**config.mk**
```make
export PLATFORM = ihp-sg13g2
export DESIGN_NAME = display_fill_flat
export DESIGN_NICKNAME = d
export VERILOG_FILES = /design/src/rtl/display_fill_pkg.sv /design/src/rtl/display_fill_if.sv /design/src/rtl/display_window_walk.sv /design/src/rtl/display_fill.sv /design/src/flat_wrapper.sv
export SDC_FILE = /design/constraint.sdc
export NUM_CORES = 1
export LEC_CHECK = 0
export ABC_AREA = 1
export BUFFER_PORTS_ARGS = -buffer_cell sg13g2_buf_2
export CAP_MARGIN = 30
export CORE_UTILIZATION = 55
export DETAILED_ROUTE_END_ITERATION = 8
export GPL_ROUTABILITY_DRIVEN = 0
export PLACE_DENSITY = 0.82
export REMOVE_ABC_BUFFERS = 1
export SLEW_MARGIN = 5
export SYNTH_ARGS = -nofsm -noshare
export SYNTH_HDL_FRONTEND = slang
export SYNTH_SLANG_ARGS = --single-unit
```
**constraint.sdc**
```tcl
create_clock -name clock -period 3.3 [get_ports clock]
set_input_delay 0.495 -clock clock [delete_from_list [all_inputs] [get_ports clock]]
set_output_delay 0.495 -clock clock [all_outputs]
set_load 0.02 [all_outputs]
```
**src/rtl/display_fill_pkg.sv**
```systemverilog
// rtl/display_fill_pkg.sv - shared display command opcodes, header layout and fill FSM states
//
// Imported by display_fill and by any other display block that emits the
// window-setup header (CASET / RASET / RAMWR). Contents:
//   CMD_CASET, CMD_RASET, CMD_RAMWR : controller opcodes
//   HEAD_LEN                        : number of words in the window header
//   fill_state_t                    : IDLE / HEAD / PIX
//   head_word()                     : header word k for a given window
package display_fill_pkg;

   localparam logic [7:0] CMD_CASET = 8'h2A;
   localparam logic [7:0] CMD_RASET = 8'h2B;
   localparam logic [7:0] CMD_RAMWR = 8'h2C;
   localparam int         HEAD_LEN  = 11;

   typedef enum logic [1:0] {
      IDLE = 2'd0,
      HEAD = 2'd1,
      PIX  = 2'd2
   } fill_state_t;

   // Word layout is {dc, byte}: dc=0 for opcodes, dc=1 for parameters.
   function automatic logic [8:0] head_word(
      input logic [3:0]  idx,
      input logic [15:0] x0,
      input logic [15:0] x1,
      input logic [15:0] y0,
      input logic [15:0] y1
   );
      logic [8:0] w;
      w = 9'h000;
      case (idx)
         4'd0:    w = {1'b0, CMD_CASET};
         4'd1:    w = {1'b1, x0[15:8]};
         4'd2:    w = {1'b1, x0[7:0]};
         4'd3:    w = {1'b1, x1[15:8]};
         4'd4:    w = {1'b1, x1[7:0]};
         4'd5:    w = {1'b0, CMD_RASET};
         4'd6:    w = {1'b1, y0[15:8]};
         4'd7:    w = {1'b1, y0[7:0]};
         4'd8:    w = {1'b1, y1[15:8]};
         4'd9:    w = {1'b1, y1[7:0]};
         4'd10:   w = {1'b0, CMD_RAMWR};
         default: w = 9'h000;
      endcase
      return w;
   endfunction

endpackage

```
**src/rtl/display_fill_if.sv**
```systemverilog
// rtl/display_fill_if.sv - request and word-stream bundle for display_fill
//
// Signals:
//   start, x0, x1, y0, y1, color : fill request (requester -> filler)
//   get                          : consumer pops the presented word
//   out[8:0]                     : {dc, byte} word presented to the consumer
//   empty                        : no valid word on out
//   busy, done                   : fill status
// Modports:
//   slave  : the filler (display_fill)
//   master : the requester / consumer side
interface display_fill_if #(parameter int W = 8);

   logic         start;
   logic [W-1:0] x0;
   logic [W-1:0] x1;
   logic [W-1:0] y0;
   logic [W-1:0] y1;
   logic [15:0]  color;
   logic         get;
   logic [8:0]   out;
   logic         empty;
   logic         busy;
   logic         done;

   modport slave (
      input  start, x0, x1, y0, y1, color, get,
      output out, empty, busy, done
   );

   modport master (
      output start, x0, x1, y0, y1, color, get,
      input  out, empty, busy, done
   );

endinterface

```
**src/rtl/display_window_walk.sv**
```systemverilog
// rtl/display_window_walk.sv - column/row/byte-phase walker over an inclusive pixel window
//
// Ports:
//   clock, reset     : system clock, asynchronous active-high reset
//   i_load           : start a walk at (x0, y0), high-byte phase
//   i_pop            : the current pixel byte was consumed
//   i_x0..i_y1       : inclusive window corners (held stable during a walk)
//   o_phase          : 0 = high colour byte is due, 1 = low colour byte is due
//   o_last           : the low byte of the final pixel is due
module display_window_walk #(
   parameter int W = 8
) (
   input  logic         clock,
   input  logic         reset,
   input  logic         i_load,
   input  logic         i_pop,
   input  logic [W-1:0] i_x0,
   input  logic [W-1:0] i_x1,
   input  logic [W-1:0] i_y0,
   input  logic [W-1:0] i_y1,
   output logic         o_phase,
   output logic         o_last
);

   logic [W-1:0] r_col;
   logic [W-1:0] r_row;
   logic         r_phase;
   logic         w_col_end;
   logic         w_row_end;

   // Equality-only compares: a window edge at 2^W-1 never needs a wrap.
   assign w_col_end = (r_col == i_x1);
   assign w_row_end = (r_row == i_y1);

   always_ff @(posedge clock or posedge reset) begin
      if (reset) begin
         r_col   <= '0;
         r_row   <= '0;
         r_phase <= 1'b0;
      end else if (i_load) begin
         r_col   <= i_x0;
         r_row   <= i_y0;
         r_phase <= 1'b0;
      end else if (i_pop) begin
         if (!r_phase) begin
            r_phase <= 1'b1;
         end else begin
            r_phase <= 1'b0;
            if (w_col_end) begin
               r_col <= i_x0;
               // Row holds on the final pixel so y1 = 2^W-1 cannot overrun.
               if (!w_row_end) begin
                  r_row <= r_row + 1'b1;
               end
            end else begin
               r_col <= r_col + 1'b1;
            end
         end
      end
   end

   assign o_phase = r_phase;
   assign o_last  = r_phase & w_col_end & w_row_end;

endmodule

```
**src/rtl/display_fill.sv**
```systemverilog
// rtl/display_fill.sv - window fill word generator feeding an SPI display link
//
// Emits the CASET/RASET/RAMWR window header followed by one RGB565 colour
// per pixel of an inclusive window, as {dc, byte} words popped by a
// get/empty consumer.
// Ports:
//   clock      : system clock
//   reset      : asynchronous active-high reset
//   bus.slave  : start/x0/x1/y0/y1/color request, get/out/empty word stream,
//                busy and done status
module display_fill
   import display_fill_pkg::*;
#(
   parameter int W = 8
) (
   input  logic           clock,
   input  logic           reset,
   display_fill_if.slave  bus
);

   localparam logic [3:0] HEAD_LAST = 4'(HEAD_LEN - 1);

   fill_state_t  r_state;
   logic [3:0]   r_idx;
   logic [W-1:0] r_x0;
   logic [W-1:0] r_x1;
   logic [W-1:0] r_y0;
   logic [W-1:0] r_y1;
   logic [15:0]  r_color;
   logic [8:0]   r_out;
   logic         r_empty;
   logic         r_busy;
   logic         r_done;

   logic         w_pop;
   logic         w_accept;
   logic         w_walk_load;
   logic         w_walk_pop;
   logic         w_phase;
   logic         w_last;

   assign w_pop       = bus.get & ~r_empty;
   assign w_accept    = bus.start & (bus.x0 <= bus.x1) & (bus.y0 <= bus.y1);
   assign w_walk_load = (r_state == HEAD) & w_pop & (r_idx == HEAD_LAST);
   assign w_walk_pop  = (r_state == PIX) & w_pop;

   display_window_walk #(.W(W)) u_walk (
      .clock   (clock),
      .reset   (reset),
      .i_load  (w_walk_load),
      .i_pop   (w_walk_pop),
      .i_x0    (r_x0),
      .i_x1    (r_x1),
      .i_y0    (r_y0),
      .i_y1    (r_y1),
      .o_phase (w_phase),
      .o_last  (w_last)
   );

   // r_out always holds the word that is due next, so each pop loads the
   // following word and the stream sustains one word per cycle.
   always_ff @(posedge clock or posedge reset) begin
      if (reset) begin
         r_state <= IDLE;
         r_idx   <= 4'd0;
         r_x0    <= '0;
         r_x1    <= '0;
         r_y0    <= '0;
         r_y1    <= '0;
         r_color <= 16'h0000;
         r_out   <= 9'h000;
         r_empty <= 1'b1;
         r_busy  <= 1'b0;
         r_done  <= 1'b0;
      end else begin
         r_done <= 1'b0;
         case (r_state)
            IDLE: begin
               if (w_accept) begin
                  r_x0    <= bus.x0;
                  r_x1    <= bus.x1;
                  r_y0    <= bus.y0;
                  r_y1    <= bus.y1;
                  r_color <= bus.color;
                  r_idx   <= 4'd0;
                  r_out   <= {1'b0, CMD_CASET};
                  r_empty <= 1'b0;
                  r_busy  <= 1'b1;
                  r_state <= HEAD;
               end
            end
            HEAD: begin
               if (w_pop) begin
                  if (r_idx == HEAD_LAST) begin
                     r_out   <= {1'b1, r_color[15:8]};
                     r_state <= PIX;
                  end else begin
                     r_idx <= r_idx + 4'd1;
                     r_out <= head_word(r_idx + 4'd1, 16'(r_x0), 16'(r_x1),
                                        16'(r_y0), 16'(r_y1));
                  end
               end
            end
            PIX: begin
               if (w_pop) begin
                  if (!w_phase) begin
                     r_out <= {1'b1, r_color[7:0]};
                  end else if (w_last) begin
                     r_out   <= 9'h000;
                     r_empty <= 1'b1;
                     r_busy  <= 1'b0;
                     r_done  <= 1'b1;
                     r_state <= IDLE;
                  end else begin
                     r_out <= {1'b1, r_color[15:8]};
                  end
               end
            end
            default: begin
               r_state <= IDLE;
               r_out   <= 9'h000;
               r_empty <= 1'b1;
               r_busy  <= 1'b0;
            end
         endcase
      end
   end

   assign bus.out   = r_out;
   assign bus.empty = r_empty;
   assign bus.busy  = r_busy;
   assign bus.done  = r_done;

endmodule

```
**src/flat_wrapper.sv**
```systemverilog
// flat-port wrapper written by rule: the top's interface ports become plain ports
module display_fill_flat import display_fill_pkg::*;
#(
   parameter int W = 8
)
  (clock, reset, bus_start, bus_x0, bus_x1, bus_y0, bus_y1, bus_color, bus_get, bus_out, bus_empty, bus_busy, bus_done);
  display_fill_if #(.W(W)) bus_i ();
  input  logic clock;
  input  logic reset;
  input wire logic [$bits(bus_i.start)-1:0] bus_start;
  input wire logic [$bits(bus_i.x0)-1:0] bus_x0;
  input wire logic [$bits(bus_i.x1)-1:0] bus_x1;
  input wire logic [$bits(bus_i.y0)-1:0] bus_y0;
  input wire logic [$bits(bus_i.y1)-1:0] bus_y1;
  input wire logic [$bits(bus_i.color)-1:0] bus_color;
  input wire logic [$bits(bus_i.get)-1:0] bus_get;
  output wire logic [$bits(bus_i.out)-1:0] bus_out;
  output wire logic [$bits(bus_i.empty)-1:0] bus_empty;
  output wire logic [$bits(bus_i.busy)-1:0] bus_busy;
  output wire logic [$bits(bus_i.done)-1:0] bus_done;
  assign bus_i.start = bus_start;
  assign bus_i.x0 = bus_x0;
  assign bus_i.x1 = bus_x1;
  assign bus_i.y0 = bus_y0;
  assign bus_i.y1 = bus_y1;
  assign bus_i.color = bus_color;
  assign bus_i.get = bus_get;
  assign bus_out = bus_i.out;
  assign bus_empty = bus_i.empty;
  assign bus_busy = bus_i.busy;
  assign bus_done = bus_i.done;
  display_fill #(.W(W)) u_core (.clock(clock), .reset(reset), .bus(bus_i));
endmodule
```
==> flow_metrics.env, run 1 <==
export IMPL_synth_largest_area_cell="dfrbpq_1"
export IMPL_drt_total_wl_mm=16.2
export IMPL_overflow=0
export IMPL_finalHoldViolations=0
export IMPL_synth_top_cell_area_share_pct=49.7
export IMPL_cpPeakStageDelay_ns=0.36
export IMPL_num_vias=4128
export IMPL_ctsHoldBuffers=0
export IMPL_tightest_slew_ns=0.359
export IMPL_clock_fmax_ghz=0.524
export IMPL_rows=31
export IMPL_critPathSlowestCell="nand3_1"
export IMPL_layout_setup_ws_ns=1.39
export IMPL_synthCells=559
export IMPL_crit_type="in -> reg"
export IMPL_synth_area_mm2=0.00818
export IMPL_htreeDepth=4
export IMPL_drv_slew=0
export IMPL_clockBufferDepth=2
export IMPL_die_area_mm2=0.0246
export IMPL_final_nets=711
export IMPL_cts_buffers=17
export IMPL_drive_above_1_share_pct=13.9
export IMPL_dr_pass1_iters=5
export IMPL_io_pins=64
export IMPL_min_path_cells=2
export IMPL_antenna_found_initial=0
export IMPL_wl_metal2_mm=8.45
export IMPL_core_region_area_mm2=0.0142
export IMPL_portBuffers=63
export IMPL_ant_nets=0
export IMPL_dpl_hpwl_mm=13.0
export IMPL_top_usage_layer="Metal2"
export IMPL_synthTopCellsByArea="dfrbpq_1, nand2_1, o21ai_1"
export IMPL_cap_violations=0
export IMPL_cp_end_kind="register"
export IMPL_routed_via_density=6.16
export IMPL_cts_tree="built"
export IMPL_wl_metal4_um=945
export IMPL_taps=0
export IMPL_synth_distinct_cells=28
export IMPL_cts_resized=0
export IMPL_grt_pass1_wl_mm=25.6
export IMPL_ys_flop_type="dfrbpq_1"
export IMPL_peakVddDrop_v=0.00403
export IMPL_syn_to_final_growth_pct=13.7
export IMPL_die_h_um=157
export IMPL_root_buffer="buf_4"
export IMPL_drc=0
export IMPL_avgSynthCellArea_um2=14.6
export IMPL_routedWlPerCell_um=24.1
export IMPL_cp_required_ns=3.50
export IMPL_status="complete, but fails checks"
export IMPL_grt_start_max_net_pins=17
export IMPL_diodes=0
export IMPL_path_delay_family="simple AND/OR/NAND/NOR gates"
export IMPL_finalCritPeriodShare_pct=57.9
export IMPL_min_period_ns=1.91
export IMPL_metal2_usage_pct=22.6
export IMPL_synth_commonest_cells="nand2_1, dfrbpq_1, inv_1"
export IMPL_critPathLaunchType="primary input"
export IMPL_wl_metal3_mm=6.72
export IMPL_setup_tns_ns=0
export IMPL_clk_latency_ns=0.34
export IMPL_die_w_um=157
export IMPL_fanout_violations=1
export IMPL_place_ws_ns=1.07
export IMPL_hold_class="reg -> reg"
export IMPL_cts_setup_buffers=0
export IMPL_clk_pin_slew_ns=0.03
export IMPL_dr_first_iter_drc_count=236
export IMPL_path_depth=12
export IMPL_grt_use_total_pct=9.11
export IMPL_ff2ff_path_depth=12
export IMPL_path_buf_inv=5
export IMPL_use_metal3_pct=14.0
export IMPL_violations="fanout limit"
export IMPL_cp_common_cell="buf_1"
export IMPL_path_max_fanout=8
export IMPL_clock_skew_ns=0.00766
export IMPL_rsz0062_at_grt="false"
export IMPL_relSlewSlack_pct=85.7
export IMPL_grt_metal4_usage_pct=0.909
export IMPL_crit_chain="buf_2 > inv_1 > a22oi_1 > nand2_1 > nor2_1 > nand3_1 > a21oi_1 > nand3_1 > buf_1 > buf_1 > buf_1 > o21ai_1"
export IMPL_synth_seq_cells=83
export IMPL_cts_sinks=83
export IMPL_grt_pass1_vias=4113
export IMPL_yosysMostFrequentCell="nand2_1"
export IMPL_leakagePower_nw=354
export IMPL_p_per_area_mw_per_mm2=220
export IMPL_synth_seq_area_share_pct=49.7
export IMPL_cp_arrival_ns=2.11
export IMPL_setup_viol=0
export IMPL_start_util_pct=57.5
export IMPL_yosys_warnings=1
[power by group]
part / switching (mW) / internal [mW]
Combinational: 0.0399 / 0.0274
Clock: 0.270 / 0.377
Sequential: 0 / 1.33
[cell families after synthesis]
kind of cell / after synthesis / synth area share [%]
compound gates: 116 / 14.2
xor+xnor: 17 / 3.02
buf+inv: 99 / 7.72
flops: 83 / 49.7
mux: 18 / 3.99
simple gates: 226 / 21.4
[flip-flops by register name (all words and copies together), names as in the netlist, 2 cells and up]
name and cells:
u_core.r_x1 8, u_core.r_color 16, u_core.r_x0 8, u_core.r_y1 8, u_core.u_walk.r_row 8, u_core.r_state 2, u_core.u_walk.r_col 8, u_core.r_y0 8
u_core.bus.out 9, u_core.r_idx 4
[worst register-to-register path, delay by kind of cell, from the launching register on]
family / cells / stage delay (ns)
AND/OR/NAND/NOR: 6 / 0.73
flip-flops: 1 / 0.22
buffers and inverters: 2 / 0.21
AO/OA/AOI/OAI: 4 / 0.43
[cell usage in the layout, fill, tap and decap left out]
cell	synthesis	layout
nand2_1	136	136
inv_1	79	92
dfrbpq_1	83	83
buf_2	5	64
o21ai_1	51	51
nor2_1	43	43
buf_1	8	33
a21oi_1	27	27
a22oi_1	26	26
mux2_1	18	18
buf_8	2	16
xnor2_1	12	12
nand3_1	10	10
nor3_1	9	9
nand4_1	9	9
a221oi_1	7	7
and2_1	5	5
xor2_1	5	5
nor2_2	4	4
nand2b_1	4	4
nor2b_1	4	4
a21oi_2	3	3
inv_4	2	2
inv_2	2	2
a21o_1	2	2
and2_2	1	1
nor4_1	1	1
buf_4	1	1
[metrics by stage]
| step | hold slack (ns) | util, % | instances | total power, mW | instance area (um^2) |
|---|---|---|---|---|---|
| 2_1_floorplan | 0.276 | - | 543 | 1.38 | 8020 |
| 3_3_place_gp | 0.277 | 62.1 | 640 | 1.41 | 8840 |
| 3_5_place_dp | 0.283 | 62.1 | 640 | 1.41 | 8840 |
| 4_1_cts | 0.294 | 65.4 | 670 | 2.06 | 9300 |
| 5_1_grt | 0.309 | 65.4 | 670 | 2.10 | 9300 |
| 6_report | 0.290 | 65.4 | 670 | 2.05 | 9300 |
[worst paths after layout]
path                       slack [ns]                      to              start
min in group asynchronous        0.48          u_core.r_x1[3]              reset
max                              1.39          u_core.r_y0[6]          bus_x1[4]
min reg2reg                      0.29         u_core.bus.busy    u_core.bus.busy
max in group asynchronous        2.06       u_core.r_state[0]              reset
max reg2reg                      1.58  u_core.u_walk.r_row[7]  u_core.r_state[1]
min                              0.29         u_core.bus.busy    u_core.bus.busy
[cell type report]
| type | instances | area (um^2) |
|---|---|---|
| multi-input combinational | 377 | 3490 |
| fill | 737 | 4930 |
| clock inverter | 13 | 70.8 |
| inverter | 83 | 466 |
| timing repair buffer | 97 | 820 |
| sequential | 83 | 4070 |
| clock buffer | 17 | 392 |
[routing by layer]
metal	vias to the layer above	part of all wire, %
Metal1	2096	-
Metal2	1872	52
Metal3	154	42
Metal4	6	5.8
Metal5	-	0.22
No activity file was read; power rests on OpenSTA's default activity.
==> inputs of run 2 (changes only) <==
Clock period 3.3 ns to 1.8 ns, I/O delays scaled along.
==> run 2 against run 1 <==
Effect of this change: the flow still finishes with violations (fanout limit); largest cell class unchanged; routed wire length fell by 1.3%; sequential share of layout area fell by 0.32 points; clock skew fell by 0.0029 ns; setup slack got worse by 1.2 ns; sequential cell count did not move; combinational power rose by 84%; via count fell by 0.22%; power rose by 83%; sequential power rose by 83%; critical path depth rose by 1.
==> flow_metrics.env, run 2 (synthesis gave the netlist of run 1 again) <==
export IMPL_drt_total_wl_mm=15.9
export IMPL_largest_reg_flops=16
export IMPL_ctsHoldBuffers=0
export IMPL_rsz0062_at_grt="false"
export IMPL_cp_common_cell="nor2_2"
export IMPL_finalCritPeriodShare_pct=91.0
export IMPL_syn_to_final_growth_pct=14.5
export IMPL_layout_common_cells="nand2_1, inv_1, dfrbpq_1"
export IMPL_drv_slew=0
export IMPL_fin_area_mm2=0.00937
export IMPL_clockBufferDepth=2
export IMPL_hold_class="in -> reg"
export IMPL_wl_metal3_mm=6.71
export IMPL_post_route_util_pct=65.9
export IMPL_diodes=0
export IMPL_critPathLaunchType="register"
export IMPL_antenna_found_initial=0
export IMPL_peakVddDrop_v=0.00901
export IMPL_final_nets=717
export IMPL_place_ws_ns=0.0332
export IMPL_drive_above_1_share_pct=14.6
export IMPL_path_max_fanout=8
export IMPL_crit_chain="inv_4 > nor2_2 > nand3_1 > nor2_2 > inv_2 > nor2_2 > a21oi_2 > nor2_2 > and2_2 > o21ai_1 > a21oi_2 > nor2_1 > a21oi_1"
export IMPL_violations="fanout limit"
export IMPL_cts_resized=0
export IMPL_root_buffer="buf_4"
export IMPL_p_per_area_mw_per_mm2=399
export IMPL_io_pins=64
export IMPL_cts_buffers=17
export IMPL_overflow=0
export IMPL_relSlewSlack_pct=85.7
export IMPL_rows=31
export IMPL_fanout_violations=1
export IMPL_cp_arrival_ns=1.85
export IMPL_clk_pin_slew_ns=0.03
export IMPL_critPathSlowestCell="dfrbpq_1"
export IMPL_cts_setup_buffers=0
export IMPL_layout_setup_ws_ns=0.161
export IMPL_grt_use_total_pct=8.97
export IMPL_finalHoldViolations=0
export IMPL_dr_first_iter_drc_count=298
export IMPL_core_region_area_mm2=0.0142
export IMPL_die_h_um=157
export IMPL_clock_skew_ns=0.00479
export IMPL_cp_end_kind="register"
export IMPL_clk_latency_ns=0.34
export IMPL_routedWlPerCell_um=23.6
export IMPL_portBuffers=63
export IMPL_placed_area_mm2=0.00891
export IMPL_cts_sinks=83
export IMPL_start_util_pct=57.5
export IMPL_tightest_slew_ns=0.358
export IMPL_routed_via_density=6.09
export IMPL_taps=0
export IMPL_final_common_cell="nand2_1"
export IMPL_ant_nets=0
export IMPL_status="complete, but fails checks"
export IMPL_htreeDepth=4
export IMPL_largest_register="u_core.r_color"
export IMPL_grt_pass1_wl_mm=25.0
export IMPL_num_vias=4119
export IMPL_setup_viol=0
export IMPL_wl_metal4_um=821
export IMPL_die_w_um=157
export IMPL_wl_metal2_mm=8.40
export IMPL_clock_fmax_ghz=0.610
export IMPL_cpPeakStageDelay_ns=0.24
export IMPL_cp_required_ns=2.02
export IMPL_cts_tree="built"
export IMPL_dpl_hpwl_mm=12.9
export IMPL_crit_type="reg -> reg"
export IMPL_cap_violations=0
export IMPL_dr_pass1_iters=4
export IMPL_min_period_ns=1.64
export IMPL_leakagePower_nw=354
export IMPL_drc=0
export IMPL_grt_pass1_vias=4003
export IMPL_grt_start_max_net_pins=17
export IMPL_die_area_mm2=0.0246
run 2: final cells by class:
class | instances | area (um^2)
clock inverters | 13 | 70.8
inverters | 83 | 466
repair buffers | 103 | 889
multi-input cells | 377 | 3490
clock buffers | 17 | 392
flip-flops and latches | 83 | 4070
fillers | 707 | 4860
run 2: stage by stage:
step	setup TNS [ns]	hold WS, ns	power (mW)	cells
2_1_floorplan	-68.27	0.276	2.53	543
3_5_place_dp	0	0.282	2.59	646
5_1_grt	0	0.0794	3.85	676
4_1_cts	0	0.104	3.76	676
6_report	0	0.118	3.74	676
3_3_place_gp	0	0.273	2.59	646
run 2: power by group:
part,internal [mW],switching [mW]
Clock,0.692,0.481
Combinational,0.0503,0.0738
Sequential,2.44,0
run 2: critical path, delay by kind of cell, from the launching register on:
family                 cells  cell delay (ns)
DFF                        1             0.24
and+or+nand+nor            7             0.77
buffers and inverters      2             0.11
AOI/OAI and AO/OA          4             0.40
run 2: routing by layer:
metal   global-route usage [%]  vias to the layer above  part of all wire, %
Metal1                       -                     2124                    -
Metal2                    23.4                     1864                   53
Metal3                    13.3                      131                   42
Metal4                   0.334                        0                  5.2
Metal5                       0                        -                    0
run 2: worst paths after layout:
kind	start	to	slack (ns)	cells after the start
worst min-delay path	bus_color[10]	u_core.r_color[10]	0.12	2
worst max-delay path	u_core.r_idx[3]	u_core.u_walk.r_row[7]	0.16	13
worst max register to register	u_core.r_idx[3]	u_core.u_walk.r_row[7]	0.16	13
max in group asynchronous	reset	u_core.r_y1[2]	1.09	4
worst min register to register	u_core.bus.out[4]	u_core.bus.out[4]	0.29	2
min in group asynchronous	reset	u_core.r_x0[0]	0.17	2
==> inputs of run 3 (changes only) <==
Clock period 1.8 ns to 1.64 ns, I/O delays scaled along.
==> run 3 against run 2 <==
Effect of this change: utilization rose by 0.76 points; fmax is 9.6% higher; cell count is 0.74% higher; power rose by 10%; largest cell class unchanged; non-clock buffer count up 5; the flow still finishes with violations (fanout limit); clock power is 11% higher; first-iteration DRC count down 6.0%; sequential cell count stayed put; routed wire length about the same; critical path depth stayed put; largest power group unchanged.
==> flow_metrics.env, run 3 (synthesis gave the netlist of run 1 again) <==
export IMPL_status="complete, but fails checks"
export IMPL_violations="fanout limit"
export IMPL_dr_first_iter_drc_count=280
export IMPL_final_nets=722
export IMPL_finalCritPeriodShare_pct=91.1
export IMPL_reg2reg_from="u_core.r_idx[0]"
export IMPL_overflow=0
export IMPL_rsz0062_at_grt="false"
export IMPL_ff2ff_path_depth=13
export IMPL_power_mw=4.12
export IMPL_setup_viol=0
export IMPL_p_per_area_mw_per_mm2=435
export IMPL_hold_path_end="u_core.r_color[8]"
export IMPL_hp_start="bus_color[8]"
export IMPL_syn_to_final_growth_pct=15.8
export IMPL_drv_slew=0
export IMPL_ant_nets=0
export IMPL_clk_latency_ns=0.34
export IMPL_num_vias=4092
export IMPL_diodes=0
export IMPL_min_path_cells=3
export IMPL_r2r_end="u_core.u_walk.r_row[7]"
export IMPL_cp_arrival_ns=1.71
export IMPL_clock_skew_ns=0.00576
export IMPL_dpl_hpwl_mm=12.8
export IMPL_portBuffers=63
export IMPL_cap_violations=0
export IMPL_clockBufferDepth=2
export IMPL_critPathSlowestCell="dfrbpq_1"
export IMPL_crit_type="reg -> reg"
export IMPL_die_h_um=157
export IMPL_drive_above_1_share_pct=15.6
export IMPL_grt_pass1_vias=4118
export IMPL_dr_pass1_iters=4
export IMPL_layout_common_cells="nand2_1, inv_1, dfrbpq_1"
export IMPL_grt_pass1_wl_mm=25.4
export IMPL_fillerInstances=714
export IMPL_clock_fmax_ghz=0.669
export IMPL_layout_setup_ws_ns=0.145
export IMPL_place_ws_ns=-0.0451
export IMPL_drt_total_wl_mm=15.9
export IMPL_cts_tree="built"
export IMPL_critPathLaunchType="register"
export IMPL_cp_required_ns=1.85
export IMPL_cts_sinks=83
export IMPL_htreeDepth=4
export IMPL_core_region_area_mm2=0.0142
export IMPL_largest_reg_flops=16
export IMPL_cts_buffers=17
export IMPL_root_buffer="buf_4"
export IMPL_cp_end_kind="register"
export IMPL_die_area_mm2=0.0246
export IMPL_rows=31
export IMPL_crit_chain="inv_1 > nand3_1 > nor2_2 > inv_2 > nor2_2 > buf_1 > inv_4 > nand2_1 > and2_2 > o21ai_1 > a21oi_2 > nor2_1 > a21oi_1"
export IMPL_io_pins=64
export IMPL_die_w_um=157
export IMPL_peakVddDrop_v=0.0194
export IMPL_antenna_found_initial=0
export IMPL_grt_use_total_pct=9.06
export IMPL_clk_pin_slew_ns=0.04
export IMPL_grt_start_max_net_pins=17
export IMPL_min_period_ns=1.49
export IMPL_hold_class="in -> reg"
export IMPL_largest_register="u_core.r_color"
export IMPL_start_util_pct=57.5
export IMPL_routed_via_density=6.01
export IMPL_ctsHoldBuffers=0
export IMPL_fin_area_mm2=0.00948
export IMPL_cp_common_cell="nor2_2"
export IMPL_path_max_fanout=5
export IMPL_fanout_violations=1
export IMPL_reg2reg_slack_ns=0.15
export IMPL_finalHoldViolations=0
export IMPL_taps=0
export IMPL_drc=0
export IMPL_dp_cells=649
export IMPL_tightest_slew_ns=0.362
export IMPL_routedWlPerCell_um=23.4
export IMPL_leakagePower_nw=348
export IMPL_relSlewSlack_pct=85.5
export IMPL_final_cells=681
export IMPL_placed_area_mm2=0.00900
export IMPL_setup_tns_ns=0
export IMPL_final_common_cell="nand2_1"
export IMPL_cpPeakStageDelay_ns=0.22
## run 3: how the worst max path moves through the flow
stage / start / slack [ns] / to
after floorplan: bus_x1[5] / -1.31 / u_core.r_x0[0]
after global placement: bus_x0[0] / -0.01 / u_core.r_x1[7]
after detailed placement: bus_x1[6] / -0.05 / u_core.r_x1[4]
after CTS: u_core.r_state[1] / 0.07 / u_core.u_walk.r_col[4]
after global routing: u_core.r_idx[3] / 0.02 / u_core.u_walk.r_col[2]
final: u_core.r_idx[0] / 0.15 / u_core.u_walk.r_row[7]
## run 3: timing repair
| action | CTS | global route |
|---|---|---|
| hold endpoints to repair | 0 | 0 |
| setup buffers | 0 | 2 |
| resized for setup | 0 | 2 |
| setup endpoints to repair | 0 | 7 |
## run 3: layout make-up
| type | instances | area [um^2] | share of cell area [%] |
|---|---|---|---|
| sequential | 83 | 4070 | 42.9 |
| timing repair buffer | 108 | 994 | 10.5 |
| inverter | 83 | 466 | 4.92 |
| multi-input combinational | 377 | 3490 | 36.8 |
| clock buffer | 17 | 392 | 4.13 |
| clock inverter | 13 | 70.8 | 0.746 |
## run 3: layer usage
layer | up-vias | wire [um] | GRT usage (%)
Metal2 | 1825 | 8330 | 22.9
Metal3 | 133 | 6720 | 14.2
Metal1 | 2128 | - | -
Metal5 | - | 25 | 0
Metal4 | 6 | 860 | 0.111
## run 3: where the power goes
group          switching [mW]  internal [mW]
clock network           0.544          0.760
logic                  0.0804         0.0553
registers                   0           2.68
total                   0.624           3.50
## run 3: critical path, delay by kind of cell, from the launching register on
| kind | cells | cell delay, ns |
|---|---|---|
| AO/OA/AOI/OAI | 3 | 0.29 |
| buffers and inverters | 4 | 0.33 |
| flip-flops | 1 | 0.22 |
| AND/OR/NAND/NOR | 6 | 0.55 |
## run 3: per-stage QoR
step	hold WS [ns]	utilization [%]
after global routing	0.0656	66.6
after global placement	0.277	63.2
final	0.0869	66.6
after CTS	0.0768	66.5
after detailed placement	0.280	63.2
after floorplan	0.276	-
